$ cat config.mk
export PLATFORM = asap7
export DESIGN_NAME = spi_byte_sequencer
export DESIGN_NICKNAME = d
export VERILOG_FILES = /design/src/rtl/spi_seq_pkg.sv /design/src/rtl/spi_seq_fifo.sv /design/src/rtl/spi_byte_sequencer.sv
export SDC_FILE = /design/constraint.sdc
export NUM_CORES = 1
export LEC_CHECK = 0
export BUFFER_PORTS_ARGS = -buffer_cell BUFx4_ASAP7_75t_R
export CAP_MARGIN = 0
export CORE_MARGIN = 2
export CORE_UTILIZATION = 50
export CORNER = BC
export CTS_CLUSTER_DIAMETER = 10
export DETAILED_ROUTE_END_ITERATION = 8
export HOLD_SLACK_MARGIN = 15.0
export PLACE_DENSITY = 0.69
export SLEW_MARGIN = 20
export SYNTH_ARGS = -nofsm -noshare
export SYNTH_HDL_FRONTEND = slang
export SYNTH_HIERARCHICAL = 1
export SYNTH_MINIMUM_KEEP_SIZE = 0
export SYNTH_SLANG_ARGS = --single-unit
export TNS_END_PERCENT = 10
$ cat constraint.sdc
# times in ps, capacitances in fF
create_clock -name clk -period 320 [get_ports clk]
set_input_delay 64 -clock clk [delete_from_list [all_inputs] [get_ports clk]]
set_output_delay 64 -clock clk [all_outputs]
set_load 1 [all_outputs]
$ cat src/rtl/spi_seq_pkg.sv
// Shared types for the SPI byte sequencer: FSM state encoding and FIFO entry layout.
package spi_seq_pkg;

    localparam int BYTE_W = 8;

    typedef enum logic [2:0] {
        IDLE      = 3'd0,
        LAUNCH    = 3'd1,
        WAIT_BUSY = 3'd2,
        WAIT_DONE = 3'd3,
        STORE     = 3'd4
    } state_t;

    typedef struct packed {
        logic              last;
        logic [BYTE_W-1:0] data;
    } fifo_entry_t;

endpackage

$ cat src/rtl/spi_seq_fifo.sv
// Registered synchronous FIFO, valid/ready both sides; a write lands one cycle later at the head.
// Full accepts a write only alongside a read, so count holds and order is kept.
module spi_seq_fifo #(
    parameter int WIDTH = 9,
    parameter int DEPTH = 8
) (
    input  logic                   clk,
    input  logic                   rst,
    input  logic                   wr_vld,
    output logic                   wr_rdy,
    input  logic [WIDTH-1:0]       wr_dat,
    output logic                   rd_vld,
    input  logic                   rd_rdy,
    output logic [WIDTH-1:0]       rd_dat,
    output logic [$clog2(DEPTH):0] count
);

    localparam int AW = $clog2(DEPTH);
    localparam logic [AW:0] FULL = (AW+1)'(DEPTH);

    logic [WIDTH-1:0] mem [DEPTH];
    logic [AW-1:0]    wr_ptr;
    logic [AW-1:0]    rd_ptr;
    logic             wr_fire;
    logic             rd_fire;

    assign rd_vld  = (count != '0);
    assign rd_fire = rd_vld && rd_rdy;
    assign wr_rdy  = !rst && ((count != FULL) || rd_fire);
    assign wr_fire = wr_vld && wr_rdy;
    assign rd_dat  = mem[rd_ptr];

    always_ff @(posedge clk or posedge rst) begin
        if (rst) begin
            wr_ptr <= '0;
            rd_ptr <= '0;
            count  <= '0;
            for (int i = 0; i < DEPTH; i++) begin
                mem[i] <= '0;
            end
        end else begin
            if (wr_fire) begin
                mem[wr_ptr] <= wr_dat;
                wr_ptr      <= wr_ptr + 1'b1;
            end
            if (rd_fire) begin
                rd_ptr <= rd_ptr + 1'b1;
            end
            case ({wr_fire, rd_fire})
                2'b10:   count <= count + 1'b1;
                2'b01:   count <= count - 1'b1;
                default: count <= count;
            endcase
        end
    end

endmodule

$ cat src/rtl/spi_byte_sequencer.sv
// Feeds host bytes to the SPI master one at a time and collects replies; spi_en 1 cycle after launch is possible.
// Host stalls on a full TX FIFO; no byte is launched unless the RX FIFO has a free slot.
module spi_byte_sequencer
    import spi_seq_pkg::*;
#(
    parameter int FIFO_DEPTH   = 8,
    parameter int BUSY_TIMEOUT = 255
) (
    input  logic              clk,
    input  logic              rst,
    input  logic              s_valid,
    output logic              s_ready,
    input  logic [BYTE_W-1:0] s_data,
    input  logic              s_last,
    output logic              m_valid,
    input  logic              m_ready,
    output logic [BYTE_W-1:0] m_data,
    output logic              m_last,
    output logic              spi_en,
    output logic [BYTE_W-1:0] spi_tx_data,
    input  logic              spi_busy,
    input  logic [BYTE_W-1:0] spi_rx_data,
    output logic              cs_n,
    output logic              err_timeout,
    input  logic              err_clr
);

    localparam int CW = $clog2(FIFO_DEPTH) + 1;
    localparam logic [CW-1:0] RX_FULL  = CW'(FIFO_DEPTH);
    localparam logic [7:0]    TO_LIMIT = 8'(BUSY_TIMEOUT);

    state_t      state;
    fifo_entry_t tx_in;
    fifo_entry_t tx_head;
    fifo_entry_t rx_in;
    fifo_entry_t rx_head;
    logic        tx_vld;
    logic        tx_pop;
    logic        rx_push;
    logic        rx_wr_rdy;
    logic [CW-1:0] tx_count;
    logic [CW-1:0] rx_count;
    logic        last_q;
    logic        flush_q;
    logic [7:0]  busy_cnt;
    logic        timeout_hit;

    assign tx_in   = {s_last, s_data};
    assign rx_in   = {last_q, spi_rx_data};
    assign m_data  = rx_head.data;
    assign m_last  = rx_head.last;
    assign rx_push = (state == STORE);

    // TX head is latched on the way into LAUNCH and only retired there, or dropped while flushing a dead frame.
    assign tx_pop = (state == LAUNCH) || ((state == IDLE) && flush_q && (tx_count != '0));

    assign timeout_hit = (state == WAIT_BUSY) && !spi_busy && (busy_cnt == TO_LIMIT);

    spi_seq_fifo #(
        .WIDTH ($bits(fifo_entry_t)),
        .DEPTH (FIFO_DEPTH)
    ) u_tx (
        .clk    (clk),
        .rst    (rst),
        .wr_vld (s_valid),
        .wr_rdy (s_ready),
        .wr_dat (tx_in),
        .rd_vld (tx_vld),
        .rd_rdy (tx_pop),
        .rd_dat (tx_head),
        .count  (tx_count)
    );

    spi_seq_fifo #(
        .WIDTH ($bits(fifo_entry_t)),
        .DEPTH (FIFO_DEPTH)
    ) u_rx (
        .clk    (clk),
        .rst    (rst),
        .wr_vld (rx_push),
        .wr_rdy (rx_wr_rdy),
        .wr_dat (rx_in),
        .rd_vld (m_valid),
        .rd_rdy (m_ready),
        .rd_dat (rx_head),
        .count  (rx_count)
    );

    always_ff @(posedge clk or posedge rst) begin
        if (rst) begin
            state       <= IDLE;
            spi_en      <= 1'b0;
            spi_tx_data <= '0;
            cs_n        <= 1'b1;
            err_timeout <= 1'b0;
            last_q      <= 1'b0;
            flush_q     <= 1'b0;
            busy_cnt    <= '0;
        end else begin
            spi_en <= 1'b0;

            if (timeout_hit) begin
                err_timeout <= 1'b1;
            end else if (err_clr) begin
                err_timeout <= 1'b0;
            end

            case (state)
                IDLE: begin
                    if (flush_q) begin
                        if ((tx_count != '0) && tx_head.last) begin
                            flush_q <= 1'b0;
                        end
                    end else if (tx_vld && (rx_count != RX_FULL) && !spi_busy) begin
                        state       <= LAUNCH;
                        spi_en      <= 1'b1;
                        spi_tx_data <= tx_head.data;
                        last_q      <= tx_head.last;
                        cs_n        <= 1'b0;
                    end
                end
                LAUNCH: begin
                    busy_cnt <= '0;
                    state    <= WAIT_BUSY;
                end
                WAIT_BUSY: begin
                    if (spi_busy) begin
                        state <= WAIT_DONE;
                    end else if (timeout_hit) begin
                        cs_n    <= 1'b1;
                        flush_q <= !last_q;
                        state   <= IDLE;
                    end else if (busy_cnt != 8'hFF) begin
                        busy_cnt <= busy_cnt + 1'b1;
                    end
                end
                WAIT_DONE: begin
                    if (!spi_busy) begin
                        state <= STORE;
                    end
                end
                STORE: begin
                    if (rx_wr_rdy) begin
                        if (last_q) begin
                            cs_n <= 1'b1;
                        end
                        state <= IDLE;
                    end
                end
                default: state <= IDLE;
            endcase
        end
    end

endmodule
$ cat asap7_excerpts/config.mk
# Excerpt of asap7/config.mk
# A value set with ?= is a default, which the design's own settings replace.
export DONT_USE_CELLS          = *x1p*_ASAP7* *xp*_ASAP7*
export DONT_USE_CELLS          += SDF* ICG*
export IO_PLACER_H             ?= M4
export IO_PLACER_V             ?= M5
export PLACE_DENSITY ?= 0.60
export MIN_ROUTING_LAYER       ?= M2
export MIN_CLK_ROUTING_LAYER   ?= M4
export MAX_ROUTING_LAYER       ?= M7
$ cat asap7_excerpts/tech.lef
# Excerpt of asap7/lef/asap7_tech_1x_201209.lef
LAYER M2
  TYPE ROUTING ;
  DIRECTION HORIZONTAL ;
  WIDTH 0.018 ;
  PITCH 0.045 0.036 ;
END M2
LAYER M3
  TYPE ROUTING ;
  DIRECTION VERTICAL ;
  PITCH 0.036 ;
  WIDTH 0.018 ;
END M3
LAYER M4
  TYPE ROUTING ;
  DIRECTION HORIZONTAL ;
  PITCH 0.048 ;
  WIDTH 0.024 ;
END M4
LAYER M5
  TYPE ROUTING ;
  DIRECTION VERTICAL ;
  PITCH 0.048 ;
  WIDTH 0.024 ;
END M5
LAYER M6
  TYPE ROUTING ;
  DIRECTION HORIZONTAL ;
  PITCH 0.064 ;
  WIDTH 0.032 ;
END M6
LAYER M7
  TYPE ROUTING ;
  DIRECTION VERTICAL ;
  PITCH 0.064 ;
  WIDTH 0.032 ;
  TYPE ROUTING ;
  DIRECTION VERTICAL ;
END M7
# Excerpt of asap7/lef/asap7sc7p5t_28_R_1x_220121a.lef
SITE asap7sc7p5t
  CLASS CORE ;
  SIZE 0.054 BY 0.270 ;
END asap7sc7p5t
$ cat asap7_excerpts/setRC.tcl
# Excerpt of asap7/setRC.tcl
# Resistance in kohm and capacitance in fF, per um of wire. Final timing uses extracted values instead.
set_layer_rc -layer M2 -resistance 4.62311E-02 -capacitance 1.84542E-01
set_layer_rc -layer M3 -resistance 3.63251E-02 -capacitance 1.53955E-01
set_layer_rc -layer M4 -resistance 2.03083E-02 -capacitance 1.89434E-01
set_layer_rc -layer M5 -resistance 1.93005E-02 -capacitance 1.71593E-01
set_layer_rc -layer M6 -resistance 1.18619E-02 -capacitance 1.76146E-01
set_layer_rc -layer M7 -resistance 1.25311E-02 -capacitance 1.47030E-01
set_wire_rc -signal -resistance 3.23151E-02 -capacitance 1.73323E-01
set_wire_rc -clock -resistance 5.13971E-02 -capacitance 1.44549E-01
$ cat asap7_excerpts/cells.lib
/* Excerpt of the cell library that the flow read, with its values unchanged. Cells: for some kinds
   of gate, the type with the most instances after synthesis of the first run. It also covers part
   of the worst setup path after layout of the first run. Delay tables are given for some arcs of
   that path, cut to the rows and columns near its slews and loads. Of an arc's conditions, only
   those that set its delay on the path are kept. Further tables are examples, with their first few
   index points only. Units and nominal conditions, the same in each file, are given once. Other
   cells, attributes and tables are omitted. */
/* asap7/lib/NLDM/asap7sc7p5t_AO_RVT_FF_nldm_211120.lib.gz */
library (asap7sc7p5t_AO_RVT_FF_nldm_211120) {
  delay_model : table_lookup;
  capacitive_load_unit (1,ff);
  leakage_power_unit : "1pW";
  time_unit : "1ps";
  voltage_unit : "1V";
  nom_temperature : 0;
  nom_voltage : 0.77;
  operating_conditions (PVT_0P77V_0C) {
    process : 1;
    temperature : 0;
    voltage : 0.77;
  }
  lu_table_template (delay_template_7x7_x1) {
    variable_1 : input_net_transition;
    variable_2 : total_output_net_capacitance;
  }
  cell (AO21x1_ASAP7_75t_R) {
    area : 0.08748;
    leakage_power () {
      value : 82.0151;
    }
    pin (Y) {
      direction : output;
      function : "(A1 * A2) + (B)";
      timing () {
        related_pin : "B";
        timing_sense : positive_unate;
        timing_type : combinational;
        when : "(!A1 * A2)";
        cell_fall (delay_template_7x7_x1) {
          index_1 ("10, 20, 40");
          index_2 ("0.72, 1.44");
          values ( \
            "16.1007, 18.2854", \
            "18.1893, 20.3957", \
            "21.4145, 23.7052" \
          );
        }
      }
    }
    pin (A1) {
      direction : input;
      capacitance : 0.620008;
    }
    pin (A2) {
      direction : input;
      capacitance : 0.634173;
    }
    pin (B) {
      direction : input;
      capacitance : 0.634463;
    }
  }
}
/* asap7/lib/NLDM/asap7sc7p5t_INVBUF_RVT_FF_nldm_220122.lib.gz */
library (asap7sc7p5t_INVBUF_RVT_FF_nldm_211120) {
  lu_table_template (delay_template_7x7_x1) {
    variable_1 : input_net_transition;
    variable_2 : total_output_net_capacitance;
  }
  cell (BUFx4_ASAP7_75t_R) {
    area : 0.10206;
    pin (Y) {
      direction : output;
      function : "A";
      timing () {
        related_pin : "A";
        timing_sense : positive_unate;
        timing_type : combinational;
        cell_fall (delay_template_7x7_x1) {
          index_1 ("5, 10, 20");
          index_2 ("2.88, 5.76");
          values ( \
            "18.9473, 21.5124", \
            "20.4529, 23.065", \
            "23.9217, 26.5185" \
          );
        }
      }
    }
    pin (A) {
      direction : input;
      capacitance : 0.581966;
    }
  }
  cell (INVx1_ASAP7_75t_R) {
    area : 0.04374;
    leakage_power () {
      value : 32.6162;
    }
    pin (Y) {
      direction : output;
      function : "!A";
    }
    pin (A) {
      direction : input;
      capacitance : 0.683716;
    }
  }
}
/* asap7/lib/NLDM/asap7sc7p5t_OA_RVT_FF_nldm_211120.lib.gz */
library (asap7sc7p5t_OA_RVT_FF_nldm_211120) {
  lu_table_template (delay_template_7x7_x1) {
    variable_1 : input_net_transition;
    variable_2 : total_output_net_capacitance;
  }
  cell (OA211x2_ASAP7_75t_R) {
    area : 0.11664;
    pin (Y) {
      direction : output;
      function : "(A1 * B * C) + (A2 * B * C)";
      timing () {
        related_pin : "B";
        timing_sense : positive_unate;
        timing_type : combinational;
        when : "(A1 * A2 * C)";
        cell_fall (delay_template_7x7_x1) {
          index_1 ("5, 10, 20");
          index_2 ("1.44, 2.88");
          values ( \
            "25.5709, 28.4498", \
            "27.1545, 30.0301", \
            "30.2822, 33.1619" \
          );
        }
      }
    }
    pin (A1) {
      direction : input;
      capacitance : 0.541166;
    }
    pin (A2) {
      direction : input;
      capacitance : 0.570419;
    }
    pin (B) {
      direction : input;
      capacitance : 0.437017;
    }
    pin (C) {
      direction : input;
      capacitance : 0.447261;
    }
  }
  cell (OA21x2_ASAP7_75t_R) {
    area : 0.10206;
    leakage_power () {
      value : 118.393;
    }
    pin (Y) {
      direction : output;
      function : "(A1 * B) + (A2 * B)";
    }
    pin (A1) {
      direction : input;
      capacitance : 0.618357;
    }
    pin (A2) {
      direction : input;
      capacitance : 0.64849;
    }
    pin (B) {
      direction : input;
      capacitance : 0.636321;
    }
  }
}
/* asap7/lib/NLDM/asap7sc7p5t_SIMPLE_RVT_FF_nldm_211120.lib.gz */
library (asap7sc7p5t_SIMPLE_RVT_FF_nldm_250407) {
  cell (AND3x1_ASAP7_75t_R) {
    area : 0.08748;
    cell_leakage_power : 64.4823;
    leakage_power () {
      value : 64.4823;
    }
    pin (Y) {
      direction : output;
      function : "(A * B * C)";
    }
    pin (A) {
      direction : input;
      capacitance : 0.653322;
    }
    pin (B) {
      direction : input;
      capacitance : 0.612447;
    }
    pin (C) {
      direction : input;
      capacitance : 0.645417;
    }
  }
}
/* asap7/lib/NLDM/asap7sc7p5t_SEQ_RVT_FF_nldm_220123.lib */
library (asap7sc7p5t_SEQ_RVT_FF_nldm_220123) {
  lu_table_template (delay_template_7x7) {
    variable_1 : input_net_transition;
    variable_2 : total_output_net_capacitance;
  }
  power_lut_template (passive_power_template_7x1) {
    variable_1 : input_transition_time;
  }
  cell (DFFASRHQNx1_ASAP7_75t_R) {
    area : 0.37908;
    leakage_power () {
      value : 190.671;
    }
    pin (QN) {
      direction : output;
      function : "IQN";
      timing () {
        related_pin : "CLK";
        timing_sense : non_unate;
        timing_type : rising_edge;
        cell_rise (delay_template_7x7) {
          index_1 ("5, 10, 20");
          index_2 ("1.44, 2.88");
          values ( \
            "40.4758, 46.3054", \
            "42.001, 47.8334", \
            "44.7092, 50.5411" \
          );
        }
      }
    }
    pin (CLK) {
      direction : input;
      capacitance : 0.503152;
      internal_power () {
        when : "(!D * !RESETN * !SETN * !QN)";
        rise_power (passive_power_template_7x1) {
          index_1 ("5, 10");
          values ( \
            "0.3345, 0.32966" \
          );
        }
      }
    }
    pin (D) {
      direction : input;
      capacitance : 0.623429;
    }
    pin (RESETN) {
      direction : input;
      capacitance : 0.802909;
    }
    pin (SETN) {
      direction : input;
      capacitance : 1.16446;
    }
    ff (IQN,IQNN) {
      clear : "!SETN";
      clocked_on : "CLK";
      next_state : "!D";
      preset : "!RESETN";
    }
  }
}
## Cells and area after synthesis of the first run, for the excerpt's cell types

Instances and area:

| library cell | number | area of all instances (µm²) |
|---|---|---|
| DFFASRHQNx1 | 188 | 71.267 |
| INVx1 | 141 | 6.167 |
| OA21x2 | 106 | 10.818 |
| AO21x1 | 104 | 9.098 |
| AND3x1 | 90 | 7.873 |
| OA211x2 | 61 | 7.115 |
| types not in the excerpt (31) | 372 | 38.885 |
| all cells | 1,062 | 151.224 |

## Cell delays on the worst setup path of the routed design of the first run

Loads are pin plus wire capacitance. Wire resistance can move a delay away from a plain table lookup.

- Path kind: flip-flop to output port
- Clock arrival at the launching flip-flop: 62.3 ps

Arcs:

| library cell | pins | edge in and out | input wire delay (ps) | input transition (ps) | load capacitance (fF) | arc delay (ps) | output arrival (ps) |
|---|---|---|---|---|---|---|---|
| DFFASRHQNx1 | CLK -> QN | rise -> rise | 0.0 | 13.2 | 2.65 | 47.7 | 110.0 |
| BUFx3 | A -> Y | rise -> rise | 0.3 | 26.3 | 4.22 | 19.7 | 130.0 |
| BUFx12f | A -> Y | rise -> rise | 0.7 | 12.7 | 34.00 | 17.0 | 147.7 |
| NAND2x1 | A -> Y | rise -> fall | 17.4 | 58.6 | 1.11 | 10.9 | 176.1 |
| OA211x2 | B -> Y | fall -> fall | 0.2 | 13.9 | 1.08 | 27.6 | 203.9 |
| AO21x1 | B -> Y | fall -> fall | 0.2 | 10.4 | 0.76 | 16.3 | 220.4 |
| OA21x2 | A2 -> Y | fall -> fall | 0.1 | 7.3 | 0.65 | 16.2 | 236.6 |
| BUFx4 | A -> Y | fall -> fall | 0.0 | 7.2 | 1.25 | 18.1 | 254.7 |

- Data arrival time: 254.9 ps
- Required time: 256.0 ps
- Slack: 1.1 ps

==> impl_metrics.prom, run 1 <==
# TYPE chip_impl_metric gauge
chip_impl_info{name="run_status",value="completed"} 1
chip_impl_metric{name="timing_hold_violations_final",unit=""} 0
chip_impl_metric{name="drcViolationCount",unit=""} 0
chip_impl_metric{name="fin_util",unit=""} 0.579
chip_impl_metric{name="synthesis.area",unit="um^2"} 151
chip_impl_metric{name="library_cells_used_by_synthesis",unit=""} 37
chip_impl_metric{name="first_global_vias",unit=""} 9452
chip_impl_metric{name="setup_violations",unit=""} 0
chip_impl_metric{name="floorplan.rows",unit=""} 63
chip_impl_metric{name="drt-pass1-iter-count",unit=""} 4
chip_impl_info{name="worstSetupStartpointType",value="flop"} 1
chip_impl_metric{name="ir_worst_vdd",unit="uV"} 6450
chip_impl_info{name="cts_tree",value="built"} 1
chip_impl_metric{name="final_min_period",unit="ps"} 319
chip_impl_metric{name="globalplace.congestion",unit=""} 0.569
chip_impl_metric{name="core_region_area",unit="um^2"} 295
chip_impl_info{name="cp-end-kind",value="output port"} 1
chip_impl_metric{name="hold-worst-slack",unit="ps"} 17.2
chip_impl_metric{name="worst_path_arrival_time",unit="ps"} 255
chip_impl_info{name="dominant_synthesized_flop_cell",value="DFFASRHQNx1"} 1
chip_impl_metric{name="drv_cap",unit=""} 0
chip_impl_metric{name="post-dp-hpwl",unit="mm"} 2.35
chip_impl_metric{name="ioPinCount",unit=""} 45
chip_impl_info{name="crit_chain",value="BUFx3 -> BUFx12f -> NAND2x1 -> OA211x2 -> AO21x1 -> OA21x2 -> BUFx4"} 1
chip_impl_metric{name="fin_ws",unit="ps"} 1.15
chip_impl_info{name="ys_top_cells_by_area",value="DFFASRHQNx1 (47%), OA21x2 (7.2%), AO21x1 (6.0%)"} 1
chip_impl_metric{name="critical_path.max_fanout",unit=""} 35
chip_impl_metric{name="cts.sink_count",unit=""} 188
chip_impl_metric{name="synth_top_cell_area_share",unit=""} 0.471
chip_impl_info{name="cts-root-buf",value="BUFx4"} 1
chip_impl_metric{name="clock_slew_at_the_register_clock_pins_of_the_worst_setup_and_hold_paths",unit="ps"} 16
chip_impl_metric{name="final.setup_skew",unit="ps"} 5.59
chip_impl_metric{name="cts-htree-levels",unit=""} 4
chip_impl_info{name="post-synth-top-count-cell",value="DFFASRHQNx1"} 1
chip_impl_metric{name="synth_sequential_area_ratio",unit=""} 0.471
chip_impl_metric{name="synth.ff_latch_count",unit=""} 188
chip_impl_metric{name="drtAntennaViolNets",unit=""} 0
chip_impl_metric{name="num_antenna_cells",unit=""} 0
chip_impl_metric{name="fillers",unit=""} 1536
chip_impl_metric{name="syn-mean-instance-area",unit="um^2"} 0.142
chip_impl_metric{name="route.final.wire_length",unit="mm"} 3.26
chip_impl_metric{name="finalNetCount",unit=""} 1305
chip_impl_info{name="rsz_0062_raised_after_global_routing",value="no"} 1
chip_impl_metric{name="initial_utilization",unit=""} 0.513
chip_impl_metric{name="die_w",unit="um"} 21.4
chip_impl_metric{name="grt_max_degree",unit=""} 50
chip_impl_metric{name="normalized_max_slew_margin",unit=""} 0.502
chip_impl_metric{name="critPathMaxStageDelay",unit="ps"} 48
chip_impl_metric{name="synthesis.instances",unit=""} 1062
chip_impl_metric{name="finalCritPeriodShare",unit=""} 0.996
chip_impl_info{name="crit_family",value="compound AO/OA/AOI/OAI gates"} 1
chip_impl_info{name="path_class",value="reg -> out"} 1
chip_impl_info{name="crit_slowest_cell",value="DFFASRHQNx1"} 1
chip_impl_metric{name="worst-path-buf-inv",unit=""} 3
chip_impl_metric{name="fraction_of_layout_cells_with_a_size_suffix_above_1",unit=""} 0.263
chip_impl_metric{name="worst_slew_pin_slew",unit="ps"} 159
chip_impl_metric{name="final_cells",unit=""} 1419
chip_impl_metric{name="area_growth_syn_to_layout",unit="%"} 12.9
chip_impl_metric{name="asyncSetResetFlopFracSynth",unit=""} 1.00
chip_impl_metric{name="clock_tree.buffer_depth",unit=""} 2
chip_impl_metric{name="drtIter0Drc",unit=""} 278
chip_impl_info{name="yosys-top-cells-count",value="DFFASRHQNx1 (188), INVx1 (141), OA21x2 (106), AO21x1 (104), AND3x1 (90)"} 1
chip_impl_metric{name="synth.yosys.warnings",unit=""} 34
chip_impl_metric{name="overflow",unit=""} 0
chip_impl_metric{name="io_buffers",unit=""} 44
chip_impl_metric{name="cellLeakagePower",unit="uW"} 0.0873
chip_impl_metric{name="pwr_density_cell",unit="nW/um^2"} 26800
chip_impl_metric{name="timing_max_transition_violations_final",unit=""} 0
chip_impl_metric{name="detailedPlace.worstSlack",unit="ps"} 31.6
chip_impl_metric{name="cts-buffers-inserted",unit=""} 17
chip_impl_metric{name="fmax",unit="MHz"} 3140
chip_impl_metric{name="worstSkewPairLatency",unit="ps"} 65
chip_impl_info{name="synth_top_area_cell",value="DFFASRHQNx1"} 1
chip_impl_metric{name="groute.usage.overall",unit=""} 0.0862
chip_impl_metric{name="vias",unit=""} 10800
chip_impl_metric{name="detail_route.vias_per_cell",unit=""} 7.59
chip_impl_info{name="worstHoldPathType",value="in -> async"} 1
chip_impl_metric{name="wire_length_of_the_first_global_routing_pass",unit="mm"} 5.12
chip_impl_metric{name="detail_route.wl_per_cell",unit="um"} 2.30
chip_impl_metric{name="place.detailed.instances",unit=""} 1377
chip_impl_metric{name="die_area",unit="um^2"} 458
chip_impl_metric{name="required",unit="ps"} 256
chip_impl_metric{name="die-height",unit="um"} 21.4
[state kept, by name (all words and copies together) (netlist names), 4 cells and up]
register     count
busy_cnt         8
u_rx/mem        72
u_rx/count       4
u_tx/mem        72
spi_tx_data      8
u_tx/count       4
[report_power, final]
part | total [uW] | internal [uW] | switching, uW
registers | 1620 | 1350 | 275
clock network | 718 | 371 | 347
logic | 2240 | 1180 | 1060
total | 4580 | 2900 | 1680
[per-layer routing]
| layer | global-route usage | share of wire | wire length [um] |
|---|---|---|---|
| M2 | 0.222 | 0.39 | 1260 |
| M3 | 0.165 | 0.49 | 1590 |
| M4 | 0.0185 | 0.11 | 369 |
| M5 | 0.0156 | 0.014 | 46 |
| M6 | 0 | 0 | 0 |
| M7 | 0 | 0 | 0 |
[worst paths after layout]
path | start | endpoint | slack (ps) | cells past startpoint
max | u_rx/rd_ptr[1]$_DFFE_PP0P_ | m_data[3] | 1 | 7
min | rst | u_tx/count[0]$_DFFE_PP0P_ | 17 | 2
max reg2reg | u_tx/count[1]$_DFFE_PP0P_ | u_tx/mem[70]$_DFFE_PP0P_ | 23 | 10
min reg2reg | err_timeout$_DFFE_PP0P_ | err_timeout$_DFFE_PP0P_ | 39 | 1
max in group asynchronous | rst | cs_n$_DFFE_PP1P_ | 195 | 2
min in group clk | spi_rx_data[1] | u_rx/mem[55]$_DFFE_PP0P_ | 23 | 2
[worst reg2reg max path: stages (launching register included)]
cell         delay, ps
DFFASRHQNx1         48
INVx1               11
OR4x1               31
AND2x2              17
AO21x2              18
OR2x2               19
BUFx3               14
OA211x2             51
BUFx3               42
AND3x1              21
AOI21x1             10
[cells in the final DEF, fill, tap and decap left out, types with 16 or more instances in the layout]
cell type and n:
DFFASRHQNx1 188, TIEHIx1 188, INVx1 140, OA21x2 106
AO21x1 103, AND3x1 90, AOI21x1 77, NAND2x1 65
OA211x2 61, BUFx4 44, NOR2x1 26, OR3x1 25
BUFx3 24, OR4x1 23, BUFx10 16
[repair_timing]
item	4_1_cts	5_1_grt
gates resized for setup	1	4
pin swaps	2	3
endpoints found under the setup margin	10	7
setup buffers	5	3
hold buffers	1	1
hold endpoints to repair	1	1
[area by class of cell]
type	count	area [um^2]	share of cell area
flip-flops and latches	188	71.3	0.417
multi-input cells	665	68.0	0.398
tie cells	188	8.22	0.0482
repair buffers	76	7.74	0.0453
inverters	144	6.62	0.0388
clock buffers	22	4.05	0.0237
well taps	126	3.67	0.0215
clock inverters	10	1.18	0.00692
[through the flow]
| step | instance area, um^2 | power, uW | setup TNS, ps |
|---|---|---|---|
| 5_1_grt | 171 | 4730 | 0 |
| 3_5_place_dp | 164 | 3840 | 0 |
| 6_report | 171 | 4580 | 0 |
| 3_3_place_gp | 164 | 3820 | 0 |
| 4_1_cts | 170 | 4570 | -1.51 |
| 2_1_floorplan | 159 | 3500 | 0 |
[cell families (layout without fill, tap and decap cells)]
family / count (synthesis) / count (layout) / share of synthesized area
AOI/OAI and AO/OA: 372 / 372 / 0.258
xor gates and xnor gates: 14 / 14 / 0.0150
adders and majority gates: 2 / 2 / 0.00270
buffers and inverters: 206 / 252 / 0.0786
DFF: 188 / 188 / 0.471
other: 3 / 188 / 0.000868
and+or+nand+nor: 277 / 277 / 0.173
Note: power is estimated with default switching activity, not from simulation.
==> run 2, diff against run 1 <==
--- a/config.mk
+++ b/config.mk
@@ -5,6 +5,7 @@
 export SDC_FILE = /design/constraint.sdc
 export NUM_CORES = 1
 export LEC_CHECK = 0
+export ABC_AREA = 1
 export BUFFER_PORTS_ARGS = -buffer_cell BUFx4_ASAP7_75t_R
 export CAP_MARGIN = 0
 export CORE_MARGIN = 2
@@ -14,6 +15,7 @@
 export DETAILED_ROUTE_END_ITERATION = 8
 export HOLD_SLACK_MARGIN = 15.0
 export PLACE_DENSITY = 0.69
+export REMOVE_ABC_BUFFERS = 1
 export SLEW_MARGIN = 20
 export SYNTH_ARGS = -nofsm -noshare
 export SYNTH_HDL_FRONTEND = slang
==> impl_metrics.prom, run 2 <==
# TYPE chip_impl_metric gauge
chip_impl_info{name="layout_commonest_cell",value="INVx1"} 1
chip_impl_metric{name="globalplace.congestion",unit=""} 0.540
chip_impl_info{name="rsz_0062_raised_after_global_routing",value="no"} 1
chip_impl_metric{name="area_growth_syn_to_layout",unit="%"} 12.3
chip_impl_metric{name="finalCritPeriodShare",unit=""} 0.963
chip_impl_metric{name="worstSkewPairLatency",unit="ps"} 68
chip_impl_metric{name="final.setup_skew",unit="ps"} 6.38
chip_impl_metric{name="grt_max_degree",unit=""} 83
chip_impl_metric{name="final_min_period",unit="ps"} 308
chip_impl_info{name="worstHoldPathType",value="in -> reg"} 1
chip_impl_info{name="run_status",value="completed"} 1
chip_impl_metric{name="cellLeakagePower",unit="uW"} 0.0820
chip_impl_metric{name="setup_violations",unit=""} 0
chip_impl_metric{name="ioPinCount",unit=""} 45
chip_impl_metric{name="cts.sink_count",unit=""} 188
chip_impl_metric{name="tns",unit="ps"} 0
chip_impl_info{name="worstSetupStartpointType",value="flop"} 1
chip_impl_metric{name="initial_utilization",unit=""} 0.507
chip_impl_metric{name="grt_use_m4",unit=""} 0.0166
chip_impl_info{name="cts-root-buf",value="BUFx4"} 1
chip_impl_metric{name="synthesis.area",unit="um^2"} 157
chip_impl_metric{name="detail_route.vias_per_cell",unit=""} 6.53
chip_impl_info{name="synth_top_area_cell",value="DFFASRHQNx1"} 1
chip_impl_metric{name="library_cells_used_by_synthesis",unit=""} 28
chip_impl_metric{name="drcViolationCount",unit=""} 0
chip_impl_metric{name="timing_hold_violations_final",unit=""} 0
chip_impl_metric{name="worst_slew_pin_slew",unit="ps"} 259
chip_impl_metric{name="synth.yosys.warnings",unit=""} 34
chip_impl_info{name="path_class",value="reg -> out"} 1
chip_impl_metric{name="ir_worst_vdd",unit="uV"} 6980
chip_impl_metric{name="clock_slew_at_the_register_clock_pins_of_the_worst_setup_and_hold_paths",unit="ps"} 16
chip_impl_info{name="grt_most_used_layer",value="M2"} 1
chip_impl_metric{name="dpl_cell_area",unit="um^2"} 171
chip_impl_metric{name="worst_path_arrival_time",unit="ps"} 244
chip_impl_metric{name="timing_max_transition_violations_final",unit=""} 0
chip_impl_metric{name="drtIter0Drc",unit=""} 141
chip_impl_metric{name="fillers",unit=""} 1706
chip_impl_metric{name="syn-mean-instance-area",unit="um^2"} 0.138
chip_impl_metric{name="clock_tree.buffer_depth",unit=""} 2
chip_impl_metric{name="finalNetCount",unit=""} 1400
chip_impl_metric{name="cts-htree-levels",unit=""} 4
chip_impl_metric{name="die_area",unit="um^2"} 472
chip_impl_metric{name="normalized_max_slew_margin",unit=""} 0.192
chip_impl_metric{name="fin_ws",unit="ps"} 11.7
chip_impl_info{name="ys_top_cells_by_area",value="DFFASRHQNx1 (45%), OAI21x1 (12%), AO21x1 (10%)"} 1
chip_impl_metric{name="cts-buffers-inserted",unit=""} 17
chip_impl_metric{name="route.final.wire_length",unit="mm"} 2.85
chip_impl_metric{name="critical_path.max_fanout",unit=""} 4
chip_impl_info{name="dominant_synthesized_flop_cell",value="DFFASRHQNx1"} 1
chip_impl_metric{name="cts.hold.buffers_added",unit=""} 0
chip_impl_metric{name="finalInstanceArea",unit="um^2"} 177
chip_impl_info{name="cts_tree",value="built"} 1
chip_impl_metric{name="fmax",unit="MHz"} 3240
chip_impl_metric{name="io_buffers",unit=""} 44
chip_impl_metric{name="asyncSetResetFlopFracSynth",unit=""} 1.00
chip_impl_metric{name="synth.ff_latch_count",unit=""} 188
chip_impl_metric{name="fraction_of_layout_cells_with_a_size_suffix_above_1",unit=""} 0.149
chip_impl_metric{name="num_antenna_cells",unit=""} 0
chip_impl_metric{name="first_global_vias",unit=""} 9180
chip_impl_metric{name="globalRoutem2Util",unit=""} 0.170
chip_impl_metric{name="vias",unit=""} 9915
chip_impl_info{name="top_regs",value="u_rx/mem x72, u_tx/mem x72"} 1
chip_impl_metric{name="post-dp-hpwl",unit="mm"} 1.90
chip_impl_metric{name="final_cells",unit=""} 1518
chip_impl_metric{name="die_w",unit="um"} 21.7
chip_impl_metric{name="worst-r2r-setup-slack",unit="ps"} 27
chip_impl_metric{name="die-height",unit="um"} 21.7
chip_impl_metric{name="drtAntennaViolNets",unit=""} 0
chip_impl_info{name="cp-end-kind",value="output port"} 1
chip_impl_metric{name="pwr_density_cell",unit="nW/um^2"} 25500
chip_impl_metric{name="synth_sequential_area_ratio",unit=""} 0.453
chip_impl_info{name="post-synth-top-count-cell",value="INVx1"} 1
chip_impl_metric{name="core_region_area",unit="um^2"} 310
chip_impl_metric{name="drt-pass1-iter-count",unit=""} 6
chip_impl_metric{name="place.detailed.instances",unit=""} 1486
chip_impl_metric{name="wire_length_of_the_first_global_routing_pass",unit="mm"} 4.62
chip_impl_metric{name="groute.usage.overall",unit=""} 0.0742
chip_impl_metric{name="detailedPlace.worstSlack",unit="ps"} 30.0
chip_impl_info{name="most-common-layout-cells",value="INVx1 (214), AO21x1 (188), DFFASRHQNx1 (188), TIEHIx1 (188), NAND2x1 (187)"} 1
chip_impl_metric{name="floorplan.rows",unit=""} 65
chip_impl_metric{name="drv_cap",unit=""} 0
chip_impl_metric{name="gr-usage-m3",unit=""} 0.156
chip_impl_metric{name="synthesis.instances",unit=""} 1141
chip_impl_metric{name="detail_route.wl_per_cell",unit="um"} 1.88
chip_impl_info{name="yosys-top-cells-count",value="INVx1 (218), AO21x1 (188), DFFASRHQNx1 (188), NAND2x1 (187), OAI21x1 (163)"} 1
chip_impl_metric{name="overflow",unit=""} 0
chip_impl_metric{name="synth_top_cell_area_share",unit=""} 0.453
chip_impl_metric{name="required",unit="ps"} 256
-- run 2: cell count changes after synthesis, sizes merged, moves of 12 or more --
cell,delta
NAND2,+150
OAI21,+150
OA21,-92
AND3,-86
AO21,+82
INV,+80
AOI21,-63
OA211,-61
OR4,-26
OR3,-23
BUF,-20
XOR2,+18
XNOR2,-14
OR2,-12
-- run 2: kinds of logic after synthesis --
group,share of synthesized area
AOI/OAI and AO/OA,0.247
xor gates and xnor gates,0.0184
adders and majority gates,0.00260
buffers and inverters,0.0957
DFF,0.453
other,0.000835
and+or+nand+nor,0.182
-- run 2: report_power, final --
group / leakage [uW] / switching (uW) / total [uW] / internal [uW]
combinational: 0.0569 / 1270 / 2330 / 1060
clock: 0.00465 / 353 / 734 / 381
sequential: 0.0204 / 232 / 1430 / 1200
-- run 2: layer usage --
layer,routed length [um],part of all wire
M5,57,0.020
M7,0,0
M6,0,0
M4,217,0.076
M3,1480,0.52
M2,1090,0.38
-- run 2: worst paths after layout --
| path | from | end | cells past startpoint |
|---|---|---|---|
| hold reg to reg | cs_n$_DFFE_PP1P_ | cs_n$_DFFE_PP1P_ | 1 |
| setup / recovery | state[2]$_DFFE_PP0P_ | s_ready | 6 |
| setup reg to reg | state[2]$_DFFE_PP0P_ | u_tx/mem[2]$_DFFE_PP0P_ | 10 |
| min in group asynchronous | rst | u_rx/count[3]$_DFFE_PP0P_ | 3 |
| hold / removal | err_clr | err_timeout$_DFFE_PP0P_ | 3 |
| max in group asynchronous | rst | cs_n$_DFFE_PP1P_ | 2 |
-- run 2: cell type report --
| cell class | count | area (um^2) | area share |
|---|---|---|---|
| Clock buffer | 22 | 4.16 | 0.0235 |
| Inverter | 224 | 10.0 | 0.0568 |
| Sequential cell | 188 | 71.3 | 0.404 |
| Timing Repair Buffer | 72 | 7.12 | 0.0403 |
| Tie cell | 188 | 8.22 | 0.0466 |
| Tap cell | 130 | 3.79 | 0.0215 |
| Multi-Input combinational cell | 684 | 70.8 | 0.401 |
| Clock inverter | 10 | 1.17 | 0.00661 |
-- run 2: stage by stage --
step                      power (uW)  hold WS [ps]  utilization
after floorplan                 3390          38.1            -
after global placement          3770          39.4        0.552
after detailed placement        3790          40.1        0.552
after CTS                       4520          18.6        0.569
after global routing            4680          15.3        0.570
final                           4500          19.6        0.570
-- run 2: critical path, cell delays in order (launching register included) --
cell         delay (ps)
DFFASRHQNx1          59
INVx1                14
NOR2x1               15
AO32x2               38
NOR2x1               13
AOI21x1              15
BUFx4                23
-- run 2: timing repair --
item | 4_1_cts | 5_1_grt
resized for setup | 0 | 3
endpoints found under the setup margin | 0 | 10
setup buffers | 0 | 0
endpoints found under the hold margin | 0 | 0
==> run 3, diff against run 2 <==
--- a/config.mk
+++ b/config.mk
@@ -9,17 +9,15 @@
 export BUFFER_PORTS_ARGS = -buffer_cell BUFx4_ASAP7_75t_R
 export CAP_MARGIN = 0
 export CORE_MARGIN = 2
-export CORE_UTILIZATION = 50
+export CORE_UTILIZATION = 60
 export CORNER = BC
 export CTS_CLUSTER_DIAMETER = 10
 export DETAILED_ROUTE_END_ITERATION = 8
 export HOLD_SLACK_MARGIN = 15.0
-export PLACE_DENSITY = 0.69
+export PLACE_DENSITY = 0.8
 export REMOVE_ABC_BUFFERS = 1
 export SLEW_MARGIN = 20
 export SYNTH_ARGS = -nofsm -noshare
 export SYNTH_HDL_FRONTEND = slang
-export SYNTH_HIERARCHICAL = 1
-export SYNTH_MINIMUM_KEEP_SIZE = 0
 export SYNTH_SLANG_ARGS = --single-unit
 export TNS_END_PERCENT = 10
==> impl_metrics.prom, run 3 <==
# TYPE chip_impl_metric gauge
chip_impl_metric{name="timing_max_transition_violations_final",unit=""} 0
chip_impl_metric{name="final_cells",unit=""} 1350
chip_impl_metric{name="wire_length_of_the_first_global_routing_pass",unit="mm"} 4.46
chip_impl_metric{name="finalInstanceArea",unit="um^2"} 167
chip_impl_metric{name="floorplan.rows",unit=""} 57
chip_impl_metric{name="synth_sequential_area_ratio",unit=""} 0.483
chip_impl_metric{name="library_cells_used_by_synthesis",unit=""} 30
chip_impl_info{name="cts_tree",value="built"} 1
chip_impl_info{name="synth_top_area_cell",value="DFFASRHQNx1"} 1
chip_impl_metric{name="required",unit="ps"} 256
chip_impl_metric{name="drv_cap",unit=""} 0
chip_impl_metric{name="area_growth_syn_to_layout",unit="%"} 13.5
chip_impl_metric{name="drt-pass1-iter-count",unit=""} 4
chip_impl_metric{name="critPathMaxStageDelay",unit="ps"} 43
chip_impl_metric{name="ioPinCount",unit=""} 45
chip_impl_metric{name="fmax",unit="MHz"} 3330
chip_impl_info{name="rsz_0062_raised_after_global_routing",value="no"} 1
chip_impl_metric{name="clock_slew_at_the_register_clock_pins_of_the_worst_setup_and_hold_paths",unit="ps"} 16
chip_impl_metric{name="first_global_vias",unit=""} 8793
chip_impl_info{name="worstHoldPathType",value="in -> reg"} 1
chip_impl_metric{name="worst-path-buf-inv",unit=""} 2
chip_impl_info{name="crit_family",value="buffers and inverters"} 1
chip_impl_metric{name="initial_utilization",unit=""} 0.614
chip_impl_metric{name="cts-htree-levels",unit=""} 4
chip_impl_metric{name="io_buffers",unit=""} 44
chip_impl_metric{name="route.final.wire_length",unit="mm"} 2.79
chip_impl_metric{name="overflow",unit=""} 0
chip_impl_metric{name="core_region_area",unit="um^2"} 240
chip_impl_metric{name="synth.ff_latch_count",unit=""} 188
chip_impl_metric{name="die_w",unit="um"} 19.7
chip_impl_metric{name="groute.usage.overall",unit=""} 0.0868
chip_impl_metric{name="timing_hold_violations_final",unit=""} 0
chip_impl_metric{name="worst-r2r-setup-slack",unit="ps"} 41
chip_impl_info{name="crit_slowest_cell",value="DFFASRHQNx1"} 1
chip_impl_metric{name="drtAntennaViolNets",unit=""} 0
chip_impl_metric{name="die_area",unit="um^2"} 387
chip_impl_metric{name="syn-mean-instance-area",unit="um^2"} 0.146
chip_impl_info{name="layout_commonest_cell",value="AO21x1"} 1
chip_impl_metric{name="worst_slew_pin_slew",unit="ps"} 131
chip_impl_metric{name="vias",unit=""} 9840
chip_impl_info{name="worstSetupStartpointType",value="flop"} 1
chip_impl_metric{name="synthesis.instances",unit=""} 1008
chip_impl_info{name="ys_top_cells_by_area",value="DFFASRHQNx1 (48%), AO21x1 (16%), OAI21x1 (7.7%)"} 1
chip_impl_metric{name="post-dp-hpwl",unit="mm"} 1.85
chip_impl_metric{name="postCtsSetupRepairBufs",unit=""} 0
chip_impl_metric{name="cts-buffers-inserted",unit=""} 17
chip_impl_metric{name="detail_route.wl_per_cell",unit="um"} 2.06
chip_impl_metric{name="globalplace.congestion",unit=""} 0.565
chip_impl_metric{name="asyncSetResetFlopFracSynth",unit=""} 1.00
chip_impl_metric{name="cts.sink_count",unit=""} 188
chip_impl_metric{name="detail_route.vias_per_cell",unit=""} 7.29
chip_impl_metric{name="pwr_density_cell",unit="nW/um^2"} 26900
chip_impl_metric{name="clock_tree.buffer_depth",unit=""} 2
chip_impl_info{name="run_status",value="completed"} 1
chip_impl_metric{name="ir_worst_vdd",unit="uV"} 10500
chip_impl_info{name="yosys-top-cells-count",value="AO21x1 (266), DFFASRHQNx1 (188), NAND2x1 (110), OAI21x1 (97), INVx1 (85)"} 1
chip_impl_metric{name="dpl_cell_area",unit="um^2"} 161
chip_impl_metric{name="grt_max_degree",unit=""} 140
chip_impl_metric{name="drtIter0Drc",unit=""} 288
chip_impl_metric{name="setup_violations",unit=""} 0
chip_impl_metric{name="cellLeakagePower",unit="uW"} 0.0782
chip_impl_info{name="cts-root-buf",value="BUFx4"} 1
chip_impl_metric{name="worst_path_arrival_time",unit="ps"} 236
chip_impl_metric{name="normalized_max_slew_margin",unit=""} 0.591
chip_impl_info{name="most-common-layout-cells",value="AO21x1 (266), DFFASRHQNx1 (188), TIEHIx1 (188)"} 1
chip_impl_info{name="path_class",value="reg -> out"} 1
chip_impl_metric{name="worstSkewPairLatency",unit="ps"} 65
chip_impl_info{name="critPathMostFrequentCell",value="AO21x1"} 1
chip_impl_metric{name="synth.yosys.warnings",unit=""} 1
chip_impl_info{name="crit_chain",value="BUFx3 -> AO21x1 -> AO21x1 -> AO21x1 -> NAND2x1 -> BUFx4"} 1
chip_impl_metric{name="drcViolationCount",unit=""} 0
chip_impl_info{name="post-synth-top-count-cell",value="AO21x1"} 1
chip_impl_metric{name="synthesis.area",unit="um^2"} 147
chip_impl_metric{name="die-height",unit="um"} 19.7
chip_impl_metric{name="fraction_of_layout_cells_with_a_size_suffix_above_1",unit=""} 0.180
chip_impl_metric{name="num_antenna_cells",unit=""} 0
chip_impl_metric{name="synth_top_cell_area_share",unit=""} 0.483
chip_impl_metric{name="final_min_period",unit="ps"} 300
chip_impl_metric{name="finalNetCount",unit=""} 1247
chip_impl_metric{name="finalCritPeriodShare",unit=""} 0.938
chip_impl_metric{name="final.setup_skew",unit="ps"} 4.92
chip_impl_info{name="cp-end-kind",value="output port"} 1
chip_impl_metric{name="place.detailed.instances",unit=""} 1316
chip_impl_metric{name="critical_path.max_fanout",unit=""} 38
chip_impl_info{name="top_regs",value="u_rx.mem x72, u_tx.mem x72"} 1
chip_impl_info{name="dominant_synthesized_flop_cell",value="DFFASRHQNx1"} 1
run 3: changes by cell type after synthesis, sizes merged, moves of 4 or more:
cell,previous run,this run
INV,224,89
OA21,14,68
NAND3,4,8
OAI21,163,97
AOI21,14,18
AND3,4,9
NAND2,227,130
NOR2,34,40
BUF,42,51
AO21,188,266
run 3: final timing paths:
path                                            startpoint                    endpoint  cells after the start
worst max-delay path            u_rx.rd_ptr[0]$_DFFE_PP0P_                   m_data[6]                      6
min in group asynchronous                              rst  spi_tx_data[0]$_DFFE_PP0P_                      3
max in group asynchronous                              rst    u_rx.mem[37]$_DFFE_PP0P_                      4
worst min register to register  spi_tx_data[0]$_DFFE_PP0P_  spi_tx_data[0]$_DFFE_PP0P_                      1
worst max register to register        state[1]$_DFFE_PP0P_    u_tx.mem[66]$_DFFE_PP0P_                      9
worst min-delay path                               err_clr     err_timeout$_DFFE_PP0P_                      3
run 3: kinds of logic after synthesis:
family | Yosys count | share of synthesized area
compound gates | 453 | 0.300
flops | 188 | 0.483
buf+inv | 140 | 0.0551
simple gates | 204 | 0.137
xor+xnor | 21 | 0.0228
other cells | 1 | 0.000297
fa+ha+maj | 1 | 0.00138
run 3: metal layers:
metal	part of all wire	wire length, um	track usage	vias up
M7	0	0	0	-
M6	0	0	0	0
M5	0.025	69	0.0195	0
M4	0.092	255	0.0152	51
M3	0.54	1490	0.187	599
M2	0.35	967	0.200	5573
M1	-	-	-	3617
run 3: cell type report:
class | instances | area [um^2]
clock buffer | 17 | 3.37
sequential | 188 | 71.3
tie | 188 | 8.22
timing repair buffer | 60 | 6.23
fill | 1227 | 72.8
clock inverter | 15 | 2.92
tap | 114 | 3.32
inverter | 89 | 3.99
multi-input combinational | 679 | 68.0
run 3: repair_timing:
item / in CTS / in global routing
endpoints found under the hold margin: 1 / 0
hold buffers: 1 / 0
resized for setup: 0 / 1
endpoints found under the setup margin: 0 / 2
run 3: worst min-delay path, cell delays in order:
cell     delay, ps
BUFx2           10
BUFx4           16
OAI21x1          6
run 3: per-stage QoR:
stage | hold WS, ps | power, uW | setup TNS [ps] | utilization | setup slack, ps
5_1_grt | 17.4 | 4640 | 0 | 0.697 | 10.5
2_1_floorplan | 36.9 | 3420 | -21231 | - | -300
4_1_cts | 19.6 | 4500 | 0 | 0.695 | 7.52
6_report | 19.5 | 4500 | 0 | 0.697 | 19.8
3_5_place_dp | 38.2 | 3790 | 0 | 0.669 | 53.7
3_3_place_gp | 38.0 | 3760 | 0 | 0.669 | 56.6
run 3: where the power goes:
| group | switching [uW] | internal (uW) | leakage (uW) |
|---|---|---|---|
| Sequential | 259 | 1320 | 0.0226 |
| Combinational | 1140 | 1050 | 0.0510 |
| Clock | 393 | 338 | 0.00464 |
| Total | 1790 | 2710 | 0.0782 |
